## src/rtl/load_store_unit.sv

```systemverilog
`default_nettype none
// ============================================================================
// load_store_unit : CPU load/store sequencer for a 64-bit word data memory
// Rev 1.0
// ============================================================================
module load_store_unit #(
   parameter int WAIT_CYCLES = 1,
   parameter int SIZE        = 32
) (
   input  logic        clk,
   input  logic        rst_n,
   input  logic        req,
   input  logic        we,
   input  logic [63:0] addr,
   input  logic [63:0] wdata,
   output logic        ready,
   output logic        done,
   output logic        err,
   output logic [63:0] rdata,
   output logic [63:0] mem_address,
   output logic [63:0] mem_InData,
   output logic        mem_read,
   output logic        mem_write,
   input  logic [63:0] mem_outRead
);

   typedef enum logic [1:0] {
      IDLE    = 2'd0,
      RD_WAIT = 2'd1,
      WR      = 2'd2,
      RESP    = 2'd3
   } state_t;

   localparam logic [63:0] c_size      = 64'(SIZE);
   localparam logic [3:0]  c_wait_load = 4'(WAIT_CYCLES - 1);

   state_t     r_state;
   logic [3:0] r_cnt;
   logic       r_done;
   logic       r_err;
   logic [63:0] r_rdata;
   logic [63:0] r_addr;
   logic [63:0] r_wdata;

   // Strobes and ready come straight off the state register, never from inputs.
   assign ready       = (r_state == IDLE);
   assign mem_read    = (r_state == RD_WAIT);
   assign mem_write   = (r_state == WR);
   assign done        = r_done;
   assign err         = r_err;
   assign rdata       = r_rdata;
   assign mem_address = r_addr;
   assign mem_InData  = r_wdata;

   always_ff @(posedge clk) begin
      if (!rst_n) begin
         r_state <= IDLE;
         r_cnt   <= 4'd0;
         r_done  <= 1'b0;
         r_err   <= 1'b0;
         r_rdata <= 64'd0;
         r_addr  <= 64'd0;
         r_wdata <= 64'd0;
      end else begin
         case (r_state)
            IDLE: begin
               r_done <= 1'b0;
               r_err  <= 1'b0;
               if (req) begin
                  r_addr  <= addr;
                  r_wdata <= wdata;
                  // The operation type is carried forward by the next state.
                  if (addr >= c_size) begin
                     r_state <= RESP;
                     r_done  <= 1'b1;
                     r_err   <= 1'b1;
                  end else if (we) begin
                     r_state <= WR;
                  end else begin
                     r_state <= RD_WAIT;
                     r_cnt   <= c_wait_load;
                  end
               end
            end
            RD_WAIT: begin
               if (r_cnt == 4'd0) begin
                  r_rdata <= mem_outRead;
                  r_state <= RESP;
                  r_done  <= 1'b1;
               end else begin
                  r_cnt <= r_cnt - 4'd1;
               end
            end
            WR: begin
               r_state <= RESP;
               r_done  <= 1'b1;
            end
            RESP: begin
               r_state <= IDLE;
               r_done  <= 1'b0;
               r_err   <= 1'b0;
            end
            default: begin
               r_state <= IDLE;
               r_done  <= 1'b0;
               r_err   <= 1'b0;
            end
         endcase
      end
   end

endmodule
`default_nettype wire

```

## config.mk

```make
export PLATFORM = ihp-sg13g2
export DESIGN_NAME = load_store_unit
export DESIGN_NICKNAME = d
export VERILOG_FILES = /design/src/rtl/load_store_unit.sv
export SDC_FILE = /design/constraint.sdc
export NUM_CORES = 1
export LEC_CHECK = 0
export BUFFER_PORTS_ARGS = -buffer_cell sg13g2_buf_2
export CELL_PAD_IN_SITES_DETAIL_PLACEMENT = 1
export CELL_PAD_IN_SITES_GLOBAL_PLACEMENT = 1
export CORE_ASPECT_RATIO = 1.5
export CORE_MARGIN = 24
export CORE_UTILIZATION = 38
export CTS_CLUSTER_SIZE = 6
export DETAILED_ROUTE_END_ITERATION = 7
export GPL_ROUTABILITY_DRIVEN = 0
export HOLD_SLACK_MARGIN = 0.03
export PLACE_DENSITY_LB_ADDON = 0.12
export SYNTH_ARGS = -nofsm -noshare
export SYNTH_HDL_FRONTEND = slang
export SYNTH_SLANG_ARGS = --single-unit
```

## constraint.sdc

```tcl
create_clock -name clk -period 1.5 [get_ports clk]
set_input_delay 0.15 -clock clk [delete_from_list [all_inputs] [get_ports clk]]
set_output_delay 0.15 -clock clk [all_outputs]
set_load 0.005 [all_outputs]
```

==> flow_summary_export.csv, run 1 <==
group,metric,value,unit
status,status,"finished with violations",
status,violations,"fanout limit",
clock_network,cts_root_buf,"buf_8",
global_route,gr-total-overflow,0,
die,num_rows,66,
pwr,p_int,11.7,mW
timing,fin_setup_tns,0,ns
synth,synth_flop_cell,"dfrbpq_1",
synth,synth_top_cell_by_area,"dfrbpq_1",
timing,max-slew-margin-rel,87.6,%
setup_path,endpoint_kind,"flip-flop",
pwr,p_leak,1010,nW
setup_path,cp.arrival,1.64,ns
synth,netlist_top_cells_area,"dfrbpq_1 60%, a21oi_1 11%, nand2_1 8.0%",
setup_path,path_cells,"dlygate4sd3_1 > buf_2 > nor4_1 > buf_1 > nand3_1 > nor4_2 > buf_2 > a221oi_1",
route,viasPerCell,5.49,
run,maxCapViolCount,0,
hold_path,hold_class,"in2reg",
synth,yosysMostFrequentCell,"dfrbpq_1",
timing,fmax,0.718,GHz
setup_path,cp_slowest_cell,"dlygate4sd3_1",
pwr,p_sw,2.68,mW
die,initial_core_util,38.7,%
route,wire_per_inst,32.5,µm
synth,avgSynthCellArea,17.7,µm²
setup_path,cp.required,1.74,ns
route,drtIter0Drc,664,
pwr,power_density,547,nW/µm²
synth,yosysUniqueCellTypes,25,
synth,synth_common_cells,"200 x dfrbpq_1, 196 x a21oi_1, 180 x nand2_1",
route,antenna_left,0,
pwr,p_clk_share,33.8,%
timing,rsz0062_at_grt,"no",
clock_network,cts.path.max_buffers,3,
hold_path,hold_depth,4,
route,drt_wl_total,59600,µm
finish,utilization,62.5,%
clock_network,htree_levels,5,
pwr,comb_power_share,12.4,%
die,die_w,217,µm
hold_path,hold_end,"mem_InData[46]",
finish,area_growth,61.7,%
setup_path,rrSetupSlack,0.14,ns
synth,synth-seq-cells,200,
timing,final.period_utilization,92.8,%
timing,tightest_slew,0.310,ns
placed_design,place_ws,0.104,ns
clock_network,cts.sinks,200,
setup_path,r2r_end,"mem_address[39]",
placed_design,hpwl,41200,µm
synth,syn_inst,922,
setup_path,worstSetupPathType,"in2reg",
synth,syn_area,16300,µm²
setup_path,cp_max_fo,8,
finish,fillers,2721,
pwr,p_sw_share,18.6,%
clock_network,clock_latency,0.39,ns
route,firstDrtPassIters,5,
global_route,grt_pass1_vias,10700,
route,drc,0,
clock_network,clk_pin_slew,0.03,ns
pwr,power_frac_seq,53.8,%
finish,layout.nets,2021,
setup_path,timing.rr.start,"r_state[1]",
hold_path,hp-start,"req",
timing,setup_ws,0.107,ns
setup_path,r2r_cells,7,
route,vias,10000,
timing,setup_viol,0,
synth,yosys_warnings,1,
timing,fin_worst_skew,0.00718,ns
clock_network,cts_tree,"built",
setup_path,critPathMaxStageDelay,0.39,ns
setup_path,critPathLaunchType,"input pin",
global_route,grt.total_usage,12.0,%
die,die_h,302,µm
pwr,ir_drop,0.0130,V
global_route,antenna_found_initial,0,
timing,hold_viol,0,
setup_path,cp.buffers_inverters,4,
die,io_pins,393,
timing,period_needed,1.39,ns
synth,synth_top_area_share,60.1,%
finish,num_antenna_cells,0,
die,design.die.area,65500,µm²
timing,drv_fanout,1,
global_route,grt_pass1_wl,87100,µm
setup_path,cp_common_cell,"buf_2",
global_route,grt_max_degree,17,
placed_design,numPortBuffers,392,
synth,synth.yosys.seq_area_share,60.1,%
die,core,42200,µm²
timing,slew_violations,0,
clock_network,cts_buffers,49,
setup_path,crit_family,"buffers and inverters",
die,nWellTaps,0,
finish,final_layout_size_suffix_gt1_share,27.1,%
[stage by stage]
step,std cells,area (µm²),hold WS (ns),power (mW)
2_1_floorplan,1121,17700,0.249,8.51
3_3_place_gp,1575,21500,0.283,9.16
3_5_place_dp,1578,21600,0.288,9.20
4_1_cts,1831,26300,0.117,14.4
5_1_grt,1831,26400,0.155,14.9
6_report,1831,26400,0.168,14.4
[routing by layer]
metal	routed length, µm	vias up	global-route usage [%]	share of wire, %
Metal1	-	4917	-	-
Metal2	30900	4847	30.6	52
Metal3	25700	275	18.0	43
Metal4	2950	6	1.02	5.0
Metal5	8	-	0	0.013
[registers in the layout, indices dropped and copies added (netlist names)]
register     flops
mem_InData      64
err              1
done             1
r_cnt            4
r_state          2
mem_address     64
rdata           64
[worst max-delay path by stage]
stage                           from              end  slack, ns  cells after the start
after CTS                 r_state[0]  mem_address[39]       0.02                      7
after global routing        addr[57]         r_cnt[1]      0.006                      8
after detailed placement     addr[8]         r_cnt[3]       0.10                      6
after global placement       addr[8]         r_cnt[1]       0.12                      6
after floorplan           r_state[1]        rdata[23]       0.39                      8
final                       addr[57]         r_cnt[1]       0.11                      8
[layout by cell type, fill, tap and decap left out, types with 3 or more instances in the layout]
cell type      instances
a21oi_1              196
buf_4                  3
buf_1                117
dlygate4sd3_1        196
o21ai_1                5
inv_1                 11
a221oi_1               3
buf_16                16
tiehi                200
nor4_1                15
buf_8                 38
nand4_1                3
nand3_1              134
dfrbpq_1             199
nand2_2               16
nor3_1                 3
nand2_1              179
buf_2                415
nand2b_1              65
and2_1                 3
[final cells by class]
cell class	instances	area [µm²]	share of cell area [%]
flip-flops and latches	200	9800	37.2
repair buffers	736	7980	30.3
multi-input cells	635	5560	21.1
clock buffers	49	1500	5.71
tie cells	200	1450	5.51
clock inverters	8	43.5	0.165
inverters	3	16.3	0.0620
[cells by family (layout without fill, tap and decap cells)]
logic type / count (synthesis) / count (layout) / synth area share, %
DFF: 200 / 200 / 60.1
and+or+nand+nor: 431 / 431 / 22.6
buffers and inverters: 86 / 796 / 5.76
other: 1 / 200 / 0.0445
AOI/OAI and AO/OA: 204 / 204 / 11.5
[worst register-to-register path, stage delays in order, from the launching register on]
cell           delay (ns)
dfrbpq_1             0.23
nor2_2               0.10
buf_4                0.13
buf_2                0.13
buf_1                0.13
nand3_1              0.09
a21oi_1              0.07
dlygate4sd3_1        0.37
[repair_timing]
item                                    4_1_cts  5_1_grt
gates resized for setup                       1        8
hold endpoints to repair                    197        0
endpoints found under the setup margin        1        2
setup buffers                                 0        0
hold buffers                                196        0
[power groups by stage]
| stage | sequential (mW) | combinational, mW | clock (mW) |
|---|---|---|---|
| after floorplan | 7.80 | 0.703 | 0 |
| after global placement | 7.80 | 1.35 | 0 |
| after detailed placement | 7.81 | 1.38 | 0 |
| after CTS | 7.75 | 1.71 | 4.90 |
| after global routing | 7.78 | 1.95 | 5.16 |
| final | 7.76 | 1.79 | 4.87 |
Note: power is estimated with default switching activity, not from simulation.
==> run 2: changes to the inputs <==
Settings changed: CELL_PAD_IN_SITES_DETAIL_PLACEMENT 1 to 0.
==> run 2 against run 1 <==
  * The run still ends with fanout limit unresolved
  * Maximum frequency down 1.3%
  * Design area down 0.11%
  * Worst setup slack worse by 0.018 ns
  * Combinational power down 5%
  * Clock power about the same
==> flow_summary_export.csv, run 2 (synthesis gave the netlist of run 1 again) <==
group,metric,value,unit
setup_path,critPathMaxStageDelay,0.38,ns
setup_path,worstSetupPathType,"reg2reg",
pwr,p_leak,1190,nW
global_route,grt_pass1_vias,9978,
clock_network,clock_latency,0.38,ns
clock_network,cts.path.max_buffers,3,
timing,period_needed,1.41,ns
die,io_pins,393,
clock_network,cts_setup_buffers,0,
die,core,42200,µm²
route,drc,0,
setup_path,timing.rr.start,"r_state[0]",
clock_network,cts.sinks,200,
route,wire_per_inst,27.5,µm
hold_path,hold_class,"in2reg",
placed_design,place_ws,0.0922,ns
setup_path,endpoint_kind,"flip-flop",
placed_design,numPortBuffers,392,
timing,slew_violations,0,
timing,setup_viol,0,
status,violations,"fanout limit",
route,firstDrtPassIters,4,
route,drtIter0Drc,422,
clock_network,cts_tree,"built",
setup_path,critical_path.startpoint,"r_state[0]",
clock_network,clk_pin_slew,0.03,ns
die,die_w,217,µm
setup_path,path_cells,"nor2_1 > nand2_1 > buf_4 > buf_8 > buf_1 > nand2_1 > a21oi_1 > dlygate4sd3_1",
hold_path,hp-start,"req",
pwr,power_density,543,nW/µm²
clock_network,htree_levels,5,
setup_path,critPathLaunchType,"flip-flop",
status,status,"finished with violations",
finish,num_antenna_cells,0,
clock_network,cts_buffers,49,
timing,rsz0062_at_grt,"yes",
timing,final.period_utilization,94.0,%
timing,fin_setup_tns,0,ns
finish,final_layout_size_suffix_gt1_share,26.9,%
timing,tightest_slew,0.310,ns
timing,fin_worst_skew,0.00582,ns
die,initial_core_util,38.7,%
finish,final_cells,1831,
setup_path,cp.required,1.76,ns
placed_design,hpwl,39000,µm
timing,max-slew-margin-rel,87.6,%
finish,final_cell_mix,"417 x buf_2, 200 x dfrbpq_1, 200 x tiehi",
route,drt_wl_total,50300,µm
setup_path,cp_slowest_cell,"dlygate4sd3_1",
global_route,grt_max_degree,17,
finish,fillers,2146,
timing,hold_viol,0,
global_route,grt_pass1_wl,74400,µm
route,antenna_left,0,
pwr,ir_drop,0.0104,V
die,num_rows,66,
global_route,antenna_found_initial,0,
placed_design,placed_cell_area,21600,µm²
route,viasPerCell,5.17,
route,vias,9458,
timing,setup_ws,0.0897,ns
setup_path,cp.arrival,1.67,ns
clock_network,cts_root_buf,"buf_8",
finish,final_common_cell,"buf_2",
global_route,gr-total-overflow,0,
setup_path,cp_max_fo,8,
die,die_h,302,µm
timing,drv_fanout,1,
die,nWellTaps,0,
timing,fmax,0.709,GHz
die,design.die.area,65500,µm²
finish,area_growth,61.5,%
global_route,grt.total_usage,10.1,%
placed_design,placedCellCount,1578,
finish,layout.nets,2021,
setup_path,cp_common_cell,"nand2_1",
finish,final_cell_area,26300,µm²
run,maxCapViolCount,0,
==> run 2: path summary, 6_finish.rpt <==
path | slack, ns | end | depth (start not counted)
max | 0.09 | mem_address[39] | 8
min | 0.14 | mem_InData[46] | 4
max reg2reg | 0.09 | mem_address[39] | 8
min reg2reg | 0.29 | err | 2
==> run 2: cell type report <==
cell class	count	area, µm²	share of cell area, %
flip-flops and latches	200	9800	37.2
repair buffers	736	7960	30.2
inverters	3	16.3	0.0620
clock inverters	8	43.5	0.165
clock buffers	49	1500	5.71
multi-input cells	635	5550	21.1
tie cells	200	1450	5.51
==> run 2: routing by layer <==
metal   up-vias  wire length, µm  track usage (%)
Metal5        -                0                0
Metal4        0             1600            0.460
Metal3      161            23600             16.7
Metal2     4377            25100             24.3
Metal1     4920                -                -
==> run 2: repair_timing <==
item                                    CTS  global route
resized for setup                         1             2
endpoints found under the setup margin    1             2
hold buffers                            196             0
endpoints found under the hold margin   197             0
==> run 2: through the flow <==
step           util [%]  power, mW  hold WS, ns
3_3_place_gp       51.1       9.16        0.283
5_1_grt            62.4       14.8        0.132
2_1_floorplan         -       8.51        0.249
3_5_place_dp       51.2       9.18        0.281
4_1_cts            62.4       14.3        0.120
6_report           62.4       14.3        0.145
==> run 2: critical path, delay by kind of cell (launching register included) <==
| family | cells | cell delay [ns] |
|---|---|---|
| compound gates | 1 | 0.06 |
| simple gates | 3 | 0.29 |
| flops | 1 | 0.23 |
| buf+inv | 4 | 0.73 |
==> run 2: power breakdown <==
part / total (mW) / internal, mW / switching, mW
clock network: 4.84 / 3.18 / 1.66
registers: 7.75 / 7.64 / 0.107
logic: 1.70 / 0.899 / 0.803
total: 14.3 / 11.7 / 2.57
==> run 3: changes to the inputs <==
Settings changed: ABC_AREA from default to 1, CORE_UTILIZATION 38 to 41, SETUP_SLACK_MARGIN from default to 0.2.
Clock period 1.5 ns to 1.7 ns, I/O delays scaled along.
==> run 3 against run 2 <==
  * The run still ends with fanout limit unresolved
  * Design area fell by 0.23%
  * Sequential power is 18% higher
  * Synthesized area rose by 3.0%
  * Die area fell by 3.7%
  * Power is 26% higher
  * Sequential cell count unchanged
  * Synthesized cell count is 4.1% higher
  * Maximum frequency grew 5.6%
  * Combinational power rose to 2.7 times the previous value
  * Core utilization up 3.3 points
  * Clock power fell by 12%
  * Via count shrank 5.2%
  * Critical path type unchanged
==> flow_summary_export.csv, run 3 <==
group,metric,value,unit
clock_network,clock_latency,0.38,ns
clock_network,cts_setup_buffers,0,
synth,synth_xor_area_share,0,%
timing,fmax,0.749,GHz
synth,synth_top_cell_by_area,"dfrbpq_1",
synth,synth_common_cells,"200 x dfrbpq_1, 199 x inv_1, 196 x o21ai_1",
timing,max-slew-margin-rel,91.4,%
synth,synth.yosys.seq_area_share,58.4,%
hold_path,hold_class,"in2reg",
clock_network,cts_buffers,49,
timing,setup_viol,0,
route,wire_per_inst,25.3,µm
route,firstDrtPassIters,4,
die,io_pins,393,
synth,syn_inst,960,
timing,hold_viol,0,
pwr,power_density,686,nW/µm²
timing,drv_fanout,1,
synth,synth_mux_area_share,0,%
setup_path,cp_max_fo,8,
clock_network,clk_pin_slew,0.03,ns
synth,syn_area,16800,µm²
route,vias,8965,
setup_path,r2r_cells,8,
timing,slew_violations,0,
synth,synth_comb_area_leader,"compound AO/OA/AOI/OAI gates",
global_route,grt_pass1_vias,9425,
clock_network,cts.sinks,200,
hold_path,hold_end,"mem_address[50]",
timing,setup_ws,0.365,ns
die,design.die.area,63000,µm²
route,drt_wl_total,46700,µm
synth,yosys_warnings,1,
global_route,grt.total_usage,9.69,%
placed_design,hpwl,36200,µm
setup_path,critPathMaxStageDelay,0.23,ns
timing,rsz0062_at_grt,"no",
finish,final_cell_mix,"406 x buf_2, 207 x inv_1, 200 x dfrbpq_1, 200 x tiehi, 196 x o21ai_1",
setup_path,cp.required,1.95,ns
clock_network,cts_tree,"built",
setup_path,crit_family,"buffers and inverters",
pwr,p_leak,1070,nW
clock_network,cts.path.max_buffers,3,
route,drtIter0Drc,465,
die,num_rows,64,
finish,area_growth,56.5,%
status,status,"finished with violations",
die,die_h,296,µm
die,initial_core_util,42.0,%
global_route,gr-total-overflow,0,
placed_design,numPortBuffers,392,
route,antenna_left,0,
finish,final_cell_area,26300,µm²
timing,final.period_utilization,78.5,%
die,die_w,213,µm
finish,utilization,65.7,%
timing,tightest_slew,0.217,ns
run,maxCapViolCount,0,
finish,final_common_cell,"buf_2",
setup_path,critPathLaunchType,"flip-flop",
synth,synth_compound_area_share,22.9,%
global_route,grt_max_degree,17,
die,nWellTaps,0,
finish,final_layout_size_suffix_gt1_share,30.4,%
global_route,grt_pass1_wl,68500,µm
route,drc,0,
clock_network,htree_levels,5,
timing,fin_setup_tns,0,ns
placed_design,placed_cell_area,21600,µm²
synth,netlist_top_cells_area,"dfrbpq_1 58%, o21ai_1 11%, a21oi_1 7.5%",
finish,num_antenna_cells,0,
status,violations,"fanout limit",
synth,yosysMostFrequentCell,"dfrbpq_1",
clock_network,cts_root_buf,"buf_8",
setup_path,cp.arrival,1.59,ns
synth,synth-simple-area-share,5.58,%
timing,whs,0.0554,ns
setup_path,crit_cells,8,
setup_path,timing.rr.start,"r_state[0]",
setup_path,endpoint_kind,"flip-flop",
setup_path,cp.buffers_inverters,4,
timing,period_needed,1.34,ns
pwr,ir_drop,0.0253,V
finish,layout.nets,2036,
setup_path,cp_slowest_cell,"dfrbpq_1",
die,core,39900,µm²
synth,avgSynthCellArea,17.5,µm²
hold_path,hold_depth,3,
route,viasPerCell,4.86,
setup_path,worstSetupPathType,"reg2reg",
global_route,antenna_found_initial,0,
synth,synth_top_area_share,58.4,%
timing,fin_worst_skew,0.0119,ns
synth,synth_flop_cell,"dfrbpq_1",
setup_path,r2r_end,"rdata[5]",
setup_path,path_cells,"inv_4 > nor2_2 > inv_4 > nor2_2 > buf_1 > buf_2 > o21ai_1 > a21oi_1",
hold_path,hp-start,"addr[50]",
synth,yosysUniqueCellTypes,23,
synth,synth-seq-cells,200,
setup_path,rrSetupSlack,0.36,ns
placed_design,place_ws,0.379,ns
==> run 3: changes by cell type after synthesis, sizes merged, moves of 18 or more <==
cell	change
buf	-18
nor2	+45
inv	+198
nand2	-157
nand2b	-64
nand3	-128
o21ai	+191
==> run 3: how the worst max path moves through the flow <==
stage / start / slack (ns) / to
after floorplan: r_state[0] / 0.69 / rdata[10]
after global placement: r_state[0] / 0.41 / rdata[21]
after detailed placement: r_state[0] / 0.38 / rdata[23]
after CTS: r_state[0] / 0.37 / rdata[22]
after global routing: r_state[0] / 0.24 / rdata[23]
final: r_state[0] / 0.36 / rdata[5]
==> run 3: cell families (layout without fill, tap and decap cells) <==
group / count (synthesis) / after routing
flip-flops: 200 / 200
AO/OA/AOI/OAI: 390 / 390
AND/OR/NAND/NOR: 103 / 103
other: 1 / 200
buffers and inverters: 266 / 953
==> run 3: layout make-up <==
class                           count  area [µm²]
Inverter                          201        1100
Fill cell                        1986       13700
Timing Repair Buffer              695        7580
Tie cell                          200        1450
Clock buffer                       49        1500
Multi-Input combinational cell    493        4780
Sequential cell                   200        9800
Clock inverter                      8        43.5
==> run 3: worst register-to-register path, stage delays in order, from the launching register on <==
cell	delay [ns]
dfrbpq_1	0.23
inv_4	0.04
nor2_2	0.16
inv_4	0.05
nor2_2	0.18
buf_1	0.19
buf_2	0.17
o21ai_1	0.10
a21oi_1	0.08
==> run 3: power by group <==
group          switching, mW  internal, mW
clock network           1.45          2.81
logic                   2.46          2.10
registers              0.566          8.62
total                   4.48          13.5
==> run 3: per-stage QoR <==
| stage | cells | total power, mW |
|---|---|---|
| global placement | 1598 | 13.4 |
| finish | 1846 | 18.0 |
| floorplan | 1159 | 11.8 |
| CTS | 1846 | 18.1 |
| global route | 1846 | 18.9 |
| detailed placement | 1598 | 13.5 |
==> run 3: layer usage <==
| metal | part of all wire [%] | track usage, % | routed length [µm] |
|---|---|---|---|
| Metal4 | 3.4 | 0.359 | 1600 |
| Metal2 | 49 | 22.7 | 23100 |
| Metal3 | 47 | 16.3 | 22100 |
| Metal5 | 0 | 0 | 0 |
==> run 3: timing repair <==
item                                    in CTS  in global routing
hold buffers                               191                  0
endpoints found under the hold margin      191                  0
resized for setup                            0                  1
endpoints found under the setup margin       0                  1
